`src/rtl/s2_kes_sched_if.sv`:
```
`default_nettype none
// ============================================================================
//  Module      : s2_kes_sched_if
//  Description : Bundle of requester, engine and result-stage signals for the
//                shared key-equation-solver scheduler. The master modport is
//                the scheduler's view; slave is the environment's view.
//  Revision    : 1.0 - initial release
// ============================================================================
interface s2_kes_sched_if;
    // Syndrome requesters
    logic        req0_valid;
    logic [31:0] req0_syn;
    logic        req0_ready;
    logic        req1_valid;
    logic [31:0] req1_syn;
    logic        req1_ready;
    // Key-equation engine
    logic        kes_ena;
    logic [31:0] kes_syn;
    logic        kes_done;
    logic [23:0] kes_lambda;
    logic [15:0] kes_omega;
    // Result stage
    logic        out_valid;
    logic        out_ready;
    logic        out_tag;
    logic [23:0] out_lambda;
    logic [15:0] out_omega;
    logic        out_err;
    logic        busy;

    modport master (
        input  req0_valid, req0_syn, req1_valid, req1_syn,
        input  kes_done, kes_lambda, kes_omega, out_ready,
        output req0_ready, req1_ready, kes_ena, kes_syn,
        output out_valid, out_tag, out_lambda, out_omega, out_err, busy
    );

    modport slave (
        output req0_valid, req0_syn, req1_valid, req1_syn,
        output kes_done, kes_lambda, kes_omega, out_ready,
        input  req0_ready, req1_ready, kes_ena, kes_syn,
        input  out_valid, out_tag, out_lambda, out_omega, out_err, busy
    );
endinterface
`default_nettype wire

```
`src/rtl/s2_kes_sched.sv`:
```
`default_nettype none
// ============================================================================
//  Module      : s2_kes_sched
//  Description : Round-robin scheduler sharing one RIBM key-equation engine
//                between two syndrome requesters. Zero syndrome sets bypass
//                the engine; a stuck engine is aborted after TIMEOUT WAIT
//                cycles and reported with out_err.
//  Revision    : 1.0 - initial release
// ============================================================================
module s2_kes_sched #(
    parameter int TIMEOUT = 15,
    parameter int TMR_W   = 4
) (
    input  wire logic          clk,
    input  wire logic          rst,
    s2_kes_sched_if.master     bus
);

    localparam logic [1:0] c_IDLE   = 2'd0;
    localparam logic [1:0] c_LAUNCH = 2'd1;
    localparam logic [1:0] c_WAIT   = 2'd2;
    localparam logic [1:0] c_OUT    = 2'd3;

    // Last WAIT timer value before the abort fires (15 WAIT cycles in total)
    localparam logic [TMR_W-1:0] c_TMO_LAST = TMR_W'(TIMEOUT - 1);

    logic [1:0]       r_state;
    logic             r_rr_ptr;
    logic [31:0]      r_syn;
    logic             r_tag;
    logic [23:0]      r_lambda;
    logic [15:0]      r_omega;
    logic             r_err;
    logic             r_kes_ena;
    logic [TMR_W-1:0] r_tmr;

    logic             w_idle;
    logic             w_gnt0;
    logic             w_gnt1;
    logic             w_accept;
    logic [31:0]      w_syn;

    // Grant: a lone valid wins; with both valid, rr_ptr picks the requester
    always_comb begin
        w_idle   = (r_state == c_IDLE);
        w_gnt0   = w_idle && bus.req0_valid && (!bus.req1_valid || !r_rr_ptr);
        w_gnt1   = w_idle && bus.req1_valid && (!bus.req0_valid ||  r_rr_ptr);
        w_accept = w_gnt0 || w_gnt1;
        w_syn    = w_gnt1 ? bus.req1_syn : bus.req0_syn;
    end

    // Control FSM, capture registers and WAIT timer
    always_ff @(posedge clk or posedge rst) begin
        if (rst) begin
            r_state   <= c_IDLE;
            r_rr_ptr  <= 1'b0;
            r_syn     <= '0;
            r_tag     <= 1'b0;
            r_lambda  <= '0;
            r_omega   <= '0;
            r_err     <= 1'b0;
            r_kes_ena <= 1'b0;
            r_tmr     <= '0;
        end else begin
            r_kes_ena <= 1'b0;
            case (r_state)
                c_IDLE: begin
                    if (w_accept) begin
                        r_syn    <= w_syn;
                        r_tag    <= w_gnt1;
                        r_rr_ptr <= ~w_gnt1;
                        if (w_syn == 32'h0) begin
                            // No errors: locator is the constant 1, nothing to solve
                            r_state  <= c_OUT;
                            r_lambda <= 24'h000001;
                            r_omega  <= '0;
                            r_err    <= 1'b0;
                        end else begin
                            r_state   <= c_LAUNCH;
                            r_kes_ena <= 1'b1;
                        end
                    end
                end
                c_LAUNCH: begin
                    r_tmr   <= '0;
                    r_state <= c_WAIT;
                end
                c_WAIT: begin
                    r_tmr <= r_tmr + 1'b1;
                    // Engine completion takes priority over a coincident abort
                    if (bus.kes_done) begin
                        r_lambda <= bus.kes_lambda;
                        r_omega  <= bus.kes_omega;
                        r_err    <= 1'b0;
                        r_state  <= c_OUT;
                    end else if (r_tmr == c_TMO_LAST) begin
                        r_lambda <= '0;
                        r_omega  <= '0;
                        r_err    <= 1'b1;
                        r_state  <= c_OUT;
                    end
                end
                c_OUT: begin
                    if (bus.out_ready) begin
                        r_state <= c_IDLE;
                    end
                end
                default: r_state <= c_IDLE;
            endcase
        end
    end

    // Outputs come straight from registers except the grant handshake
    always_comb begin
        bus.req0_ready = w_gnt0;
        bus.req1_ready = w_gnt1;
        bus.kes_ena    = r_kes_ena;
        bus.kes_syn    = r_syn;
        bus.out_valid  = (r_state == c_OUT);
        bus.out_tag    = r_tag;
        bus.out_lambda = r_lambda;
        bus.out_omega  = r_omega;
        bus.out_err    = r_err;
        bus.busy       = !w_idle;
    end

endmodule
`default_nettype wire

```
`src/flat_wrapper.sv`:
```
// flat-port wrapper written by rule: the top's interface ports become plain ports
module s2_kes_sched_flat 
#(
    parameter int TIMEOUT = 15,
    parameter int TMR_W   = 4
)
  (clk, rst, bus_req0_valid, bus_req0_syn, bus_req1_valid, bus_req1_syn, bus_kes_done, bus_kes_lambda, bus_kes_omega, bus_out_ready, bus_req0_ready, bus_req1_ready, bus_kes_ena, bus_kes_syn, bus_out_valid, bus_out_tag, bus_out_lambda, bus_out_omega, bus_out_err, bus_busy);
  s2_kes_sched_if bus_i ();
  input  wire logic clk;
  input  wire logic rst;
  input wire logic [$bits(bus_i.req0_valid)-1:0] bus_req0_valid;
  input wire logic [$bits(bus_i.req0_syn)-1:0] bus_req0_syn;
  input wire logic [$bits(bus_i.req1_valid)-1:0] bus_req1_valid;
  input wire logic [$bits(bus_i.req1_syn)-1:0] bus_req1_syn;
  input wire logic [$bits(bus_i.kes_done)-1:0] bus_kes_done;
  input wire logic [$bits(bus_i.kes_lambda)-1:0] bus_kes_lambda;
  input wire logic [$bits(bus_i.kes_omega)-1:0] bus_kes_omega;
  input wire logic [$bits(bus_i.out_ready)-1:0] bus_out_ready;
  output wire logic [$bits(bus_i.req0_ready)-1:0] bus_req0_ready;
  output wire logic [$bits(bus_i.req1_ready)-1:0] bus_req1_ready;
  output wire logic [$bits(bus_i.kes_ena)-1:0] bus_kes_ena;
  output wire logic [$bits(bus_i.kes_syn)-1:0] bus_kes_syn;
  output wire logic [$bits(bus_i.out_valid)-1:0] bus_out_valid;
  output wire logic [$bits(bus_i.out_tag)-1:0] bus_out_tag;
  output wire logic [$bits(bus_i.out_lambda)-1:0] bus_out_lambda;
  output wire logic [$bits(bus_i.out_omega)-1:0] bus_out_omega;
  output wire logic [$bits(bus_i.out_err)-1:0] bus_out_err;
  output wire logic [$bits(bus_i.busy)-1:0] bus_busy;
  assign bus_i.req0_valid = bus_req0_valid;
  assign bus_i.req0_syn = bus_req0_syn;
  assign bus_i.req1_valid = bus_req1_valid;
  assign bus_i.req1_syn = bus_req1_syn;
  assign bus_i.kes_done = bus_kes_done;
  assign bus_i.kes_lambda = bus_kes_lambda;
  assign bus_i.kes_omega = bus_kes_omega;
  assign bus_i.out_ready = bus_out_ready;
  assign bus_req0_ready = bus_i.req0_ready;
  assign bus_req1_ready = bus_i.req1_ready;
  assign bus_kes_ena = bus_i.kes_ena;
  assign bus_kes_syn = bus_i.kes_syn;
  assign bus_out_valid = bus_i.out_valid;
  assign bus_out_tag = bus_i.out_tag;
  assign bus_out_lambda = bus_i.out_lambda;
  assign bus_out_omega = bus_i.out_omega;
  assign bus_out_err = bus_i.out_err;
  assign bus_busy = bus_i.busy;
  s2_kes_sched #(.TIMEOUT(TIMEOUT), .TMR_W(TMR_W)) u_core (.clk(clk), .rst(rst), .bus(bus_i));
endmodule
```
`config.mk`:
```
export PLATFORM = ihp-sg13g2
export DESIGN_NAME = s2_kes_sched_flat
export DESIGN_NICKNAME = d
export VERILOG_FILES = /design/src/rtl/s2_kes_sched_if.sv /design/src/rtl/s2_kes_sched.sv /design/src/flat_wrapper.sv
export SDC_FILE = /design/constraint.sdc
export NUM_CORES = 1
export LEC_CHECK = 0
export CORE_MARGIN = 24
export CORE_UTILIZATION = 67
export CTS_CLUSTER_SIZE = 4
export DETAILED_ROUTE_END_ITERATION = 10
export DONT_BUFFER_PORTS = 1
export HOLD_SLACK_MARGIN = 0.02
export PLACE_DENSITY = 0.87
export SLEW_MARGIN = 20
export SYNTH_ARGS = -nofsm -noshare
export SYNTH_HDL_FRONTEND = slang
export SYNTH_SLANG_ARGS = --single-unit
```
`constraint.sdc`:
```
create_clock -name clk -period 5.8 [get_ports clk]
set_input_delay 0.87 -clock clk [delete_from_list [all_inputs] [get_ports clk]]
set_output_delay 0.87 -clock clk [all_outputs]
set_load 0.01 [all_outputs]
```
==> results.yml, run 1 <==
run_status:
  status: "complete, but fails checks"
  violations: "max-fanout violations"
critical_path:
  critPathBufInv: 1
  crit_slowest_cell: "nand3_1"
  crit_type: "input port to output port"
  crit_chain: "nand2b_1 -> nand3_1 -> inv_1"
  critPathTopFamily: "simple AND/OR/NAND/NOR gates"
  cp.depth: 3
  slowest_delay_ps: 170
  reg2reg_depth: 9
  start_kind: "input port"
  cp-startpoint: "bus_req0_valid"
  worstPathArrival_ps: 1210
  crit_end: "bus_req1_ready"
  crit_fanout: 4
  rrSetupSlack_ps: 4110
  reg2reg_from: "u_core.r_state[0]$_DFFE_PP0P_"
  reg2reg_to: "u_core.bus.out_omega[5]$_DFFE_PP0P_"
  required_ps: 4930
  cp-end-kind: "output port"
synth:
  synth_area_leaders: "dfrbpq_1, mux2_1, o21ai_1"
  yosysWarningCount: 1
  ys_seq_area_share_pct: 51.19
  netlist-cell-type-count: 29
  yosysTopAreaCell: "dfrbpq_1"
  syn-num-nets: 538
  syn_inst: 428
  syn_area_per_cell_um2: 18.33
  netlist_area_um2: 7847
  netlist_top_cells_count: "dfrbpq_1, mux2_1, o21ai_1"
  synth_top_cell_area_share_pct: 51.19
  synth-seq-cells: 82
  synthMostInstantiatedCell: "dfrbpq_1"
  ys.flop_type: "dfrbpq_1"
layout:
  antenna_cells: 0
  final_util_pct: 75.28
  drive_gt1_share_pct: 4.184
  syn_to_final_growth_pct: 5.734
  layout.nets: 576
die:
  die_x_um: 156.2
  n_tap_cell: 0
  die_h_um: 156.2
  start_util_pct: 71.19
  die_area_um2: 24410
  core-area_um2: 11020
  num_rows: 27
  io_pins: 189
clock_network:
  hold_buffers: 0
  cts_buffer_depth: 2
  cts_buffers: 17
  cts.clk_slew.worst_paths_ps: 30
  ctsResizeCount: 0
  clk_latency_ps: 330
  cts_sinks: 82
  postCtsSetupRepairBufs: 0
  cts_root_buf: "buf_4"
  cts_tree: "done"
  h-tree-depth: 4
global_route:
  antenna_found_initial: 0
  grt_usage_pct: 10.06
  first_global_vias: 3424
  grt_start_max_net_pins: 17
  overflow: 0
  grt_pass1_wl_mm: 26.74
sta:
  tns_ps: 0
  drv_slew: 0
  clock_skew_ps: 4.505
  setup_viol: 0
  timing.final.ws_setup_ps: 3725
  slew_headroom_pct: 83.32
  post-route-period-util_pct: 35.78
  max_freq_ghz: 0.4819
  tightestPinTransition_ps: 418.3
  fanout_violations: 1
  period_needed_ps: 2075
  hold_violations: 0
  rsz0062_at_grt: "no"
placement:
  dp_hpwl_mm: 15.36
  dp_slack_ps: 3529
  port_buffers: 0
  routabilityCongestion: 0.6012
route:
  wl_per_cell_um: 38.42
  routed_wl_mm: 18.37
  drt-initial-drc-count: 287
  viasPerCell: 7.385
  antenna_left: 0
  dr.pass1.iters: 5
  vias: 3530
  drc: 0
job:
  maxCapViolations: 0
worst_hold_path:
  min_path_type: "flip-flop to flip-flop"
  hold_path_depth: 2
power:
  power.leakage_uw: 0.2233
  powerDensity_nw_per_um2: 283.2
  power_uw: 2350
  peakVddDrop_uv: 4414
## through the flow
step | hold slack, ps | instance area (µm²) | instances
after CTS | 340.5 | 8297 | 478
after global placement | 298.1 | 7829 | 447
final | 341.3 | 8297 | 478
after floorplan | 281.6 | 7847 | 428
after detailed placement | 335.8 | 7829 | 447
after global routing | 366.0 | 8297 | 478
## logic make-up after synthesis
| family | count (synthesis) | synth area share, % |
|---|---|---|
| flops | 82 | 51.19 |
| xor+xnor | 1 | 0.1850 |
| compound gates | 60 | 7.075 |
| buf+inv | 51 | 6.520 |
| simple gates | 170 | 20.23 |
| mux | 64 | 14.80 |
## worst register-to-register path: stages, from the launching register on
cell	delay [ps]
dfrbpq_1	200
nor2_2	140
inv_4	60
a21oi_1	230
a21oi_1	160
buf_1	150
buf_1	160
buf_1	180
o21ai_1	130
nand3_1	130
## flip-flops by register name, indices dropped and copies added (netlist names)
| register | count |
|---|---|
| u_core.bus.kes_syn | 32 |
| u_core.bus.out_lambda | 24 |
| u_core.bus.out_omega | 16 |
| u_core.r_tmr | 4 |
| u_core.r_state | 2 |
| u_core.bus.kes_ena | 1 |
| u_core.bus.out_err | 1 |
| u_core.bus.out_tag | 1 |
| u_core.r_rr_ptr | 1 |
## worst min-delay path by stage
stage                                         from                              to  slack, ps
CTS                 u_core.bus.out_tag$_DFFE_PP0P_  u_core.bus.out_tag$_DFFE_PP0P_        340
floorplan              u_core.r_rr_ptr$_DFFE_PP0P_     u_core.r_rr_ptr$_DFFE_PP0P_        280
finish              u_core.bus.out_tag$_DFFE_PP0P_  u_core.bus.out_tag$_DFFE_PP0P_        340
global placement       u_core.r_rr_ptr$_DFFE_PP0P_     u_core.r_rr_ptr$_DFFE_PP0P_        300
global route        u_core.bus.out_tag$_DFFE_PP0P_  u_core.bus.out_tag$_DFFE_PP0P_        370
detailed placement     u_core.r_rr_ptr$_DFFE_PP0P_     u_core.r_rr_ptr$_DFFE_PP0P_        340
## cells in the final DEF (no fill, tap or decap), types with 2 or more instances in the layout
cell / netlist / routed
nor4_1: 17 / 17
a21oi_1: 6 / 6
nand2_1: 46 / 46
dfrbpq_1: 82 / 82
nand3_1: 42 / 42
and2_1: 4 / 4
inv_1: 10 / 24
nor3_1: 2 / 2
nor2_1: 4 / 4
buf_8: 1 / 16
mux2_1: 64 / 64
nand4_1: 42 / 42
buf_1: 13 / 59
and4_1: 2 / 2
o21ai_1: 51 / 51
nand2b_1: 5 / 5
## power by group
group          total (µW)  switching [µW]  internal [µW]
Combinational         584             302            282
Sequential           1400             227           1180
Clock                 363             148            215
## per-layer routing
metal | share of wire (%) | global-route usage [%] | vias to the layer above | routed length, µm
Metal3 | 42 | 14.79 | 160 | 7705
Metal1 | - | - | 1714 | -
Metal5 | 0.033 | 0 | - | 6
Metal4 | 4.8 | 0.1880 | 2 | 888
Metal2 | 53 | 26.59 | 1654 | 9766
## final cells by class
class | count | area (µm²)
flip-flops and latches | 82 | 4017
multi-input cells | 295 | 3319
fillers | 458 | 2725
repair buffers | 59 | 428.2
clock buffers | 17 | 391.9
clock inverters | 14 | 76.20
inverters | 11 | 65.32
(Power assumes the default switching activity.)
==> run 2, diff against run 1 <==
CORE_UTILIZATION = 56   (was 67)
PLACE_DENSITY = 0.78   (was 0.87)
clock period = 1.8 ns   (was 5.8 ns; I/O delays follow)
==> results.yml, run 2 (synthesized netlist as in run 1, its figures left out) <==
layout:
  largest_reg_flops: 32
  layout.nets: 586
  antenna_cells: 0
  drive_gt1_share_pct: 5.738
  final_cell_mix: "dfrbpq_1, mux2_1, buf_1, o21ai_1, nand2_1"
  regArea_um2: 4017
  multi_input_area_um2: 3319
  final_area_um2: 8404
  syn_to_final_growth_pct: 7.098
  final_common_cell: "dfrbpq_1"
  final.fill_count: 690
clock_network:
  ctsResizeCount: 0
  clk_latency_ps: 330
  hold_buffers: 1
  cts_tree: "done"
  cts_sinks: 82
  h-tree-depth: 4
  postCtsSetupRepairBufs: 0
  cts_root_buf: "buf_4"
  cts_buffer_depth: 2
  cts_buffers: 17
  cts.clk_slew.worst_paths_ps: 40
route:
  antenna_left: 0
  drc: 0
  metal4WireLength_um: 483
  viasPerCell: 7.254
  routed_wl_mm: 18.90
  metal2_length_mm: 10.48
  wl_per_cell_um: 38.73
  drt-initial-drc-count: 312
  dr.pass1.iters: 4
  vias: 3540
  metal3_length_mm: 7.930
sta:
  slew_headroom_pct: 88.25
  clock_skew_ps: 5.104
  drv_slew: 0
  fanout_violations: 1
  hold_violations: 0
  rsz0062_at_grt: "no"
  whs_ps: 53.60
  setup_viol: 0
  max_freq_ghz: 0.6177
  tns_ps: 0
  period_needed_ps: 1619
  tightestPinTransition_ps: 294.6
  post-route-period-util_pct: 89.93
die:
  die_area_um2: 27680
  io_pins: 189
  n_tap_cell: 0
  core-area_um2: 13390
  num_rows: 30
  die_x_um: 166.4
  die_h_um: 166.4
  start_util_pct: 58.60
placement:
  port_buffers: 0
  placed_area_um2: 7920
  routabilityCongestion: 0.5865
  dp_hpwl_mm: 15.58
worst_hold_path:
  min_path_type: "input port to flip-flop"
critical_path:
  start_kind: "flip-flop"
  crit_type: "flip-flop to output port"
  required_ps: 1530
  crit_fanout: 8
  cp-end-kind: "output port"
  worstPathArrival_ps: 1350
global_route:
  grt_start_max_net_pins: 17
  first_global_vias: 3545
  antenna_found_initial: 0
  grt_pass1_wl_mm: 28.18
  overflow: 0
  grt_usage_pct: 9.121
power:
  peakVddDrop_uv: 10690
  powerDensity_nw_per_um2: 907.1
  power.leakage_uw: 0.3580
  power_uw: 7624
run_status:
  status: "complete, but fails checks"
  violations: "max-fanout violations"
job:
  maxCapViolations: 0
-- run 2: stage by stage --
| step | cells | utilization, % | worst slack (ps) |
|---|---|---|---|
| after floorplan | 428 | - | 608.0 |
| after global placement | 456 | 59.15 | 306.1 |
| after detailed placement | 456 | 59.15 | 236.5 |
| after CTS | 488 | 62.76 | 164.2 |
| after global routing | 488 | 62.76 | 57.70 |
| final | 488 | 62.76 | 181.2 |
-- run 2: critical path, cell delays in order, from the launching register on --
cell	delay [ps]
dfrbpq_1	240
nor2_2	190
nand3_1	280
buf_1	200
inv_1	100
-- run 2: layout make-up --
class / count / area share, %
timing repair buffer: 69 / 6.347
clock buffer: 17 / 4.663
sequential: 82 / 47.80
inverter: 11 / 0.7988
multi-input combinational: 295 / 39.49
clock inverter: 14 / 0.9067
-- run 2: worst paths after layout --
kind | startpoint | end | slack (ps) | depth (start not counted)
hold reg to reg | u_core.r_rr_ptr$_DFFE_PP0P_ | u_core.r_rr_ptr$_DFFE_PP0P_ | 310 | 1
min in group asynchronous | rst | u_core.bus.out_tag$_DFFE_PP0P_ | 130 | 1
hold / removal | bus_kes_lambda[4] | u_core.bus.out_lambda[4]$_DFFE_PP0P_ | 50 | 2
max in group asynchronous | rst | u_core.bus.out_lambda[2]$_DFFE_PP0P_ | 1130 | 3
setup / recovery | u_core.r_state[0]$_DFFE_PP0P_ | bus_req1_ready | 180 | 4
setup reg to reg | u_core.r_state[0]$_DFFE_PP0P_ | u_core.bus.out_lambda[13]$_DFFE_PP0P_ | 220 | 7
-- run 2: metal layers --
layer | vias up | global-route usage [%] | share of wire (%)
Metal4 | 0 | 0 | 2.6
Metal2 | 1718 | 24.03 | 55
Metal3 | 87 | 13.62 | 42
Metal5 | - | 0 | 0
Metal1 | 1735 | - | -
-- run 2: power breakdown --
part	internal, µW	total, µW	switching [µW]
combinational	930	1900	966
sequential	3790	4540	748
clock	693	1190	496
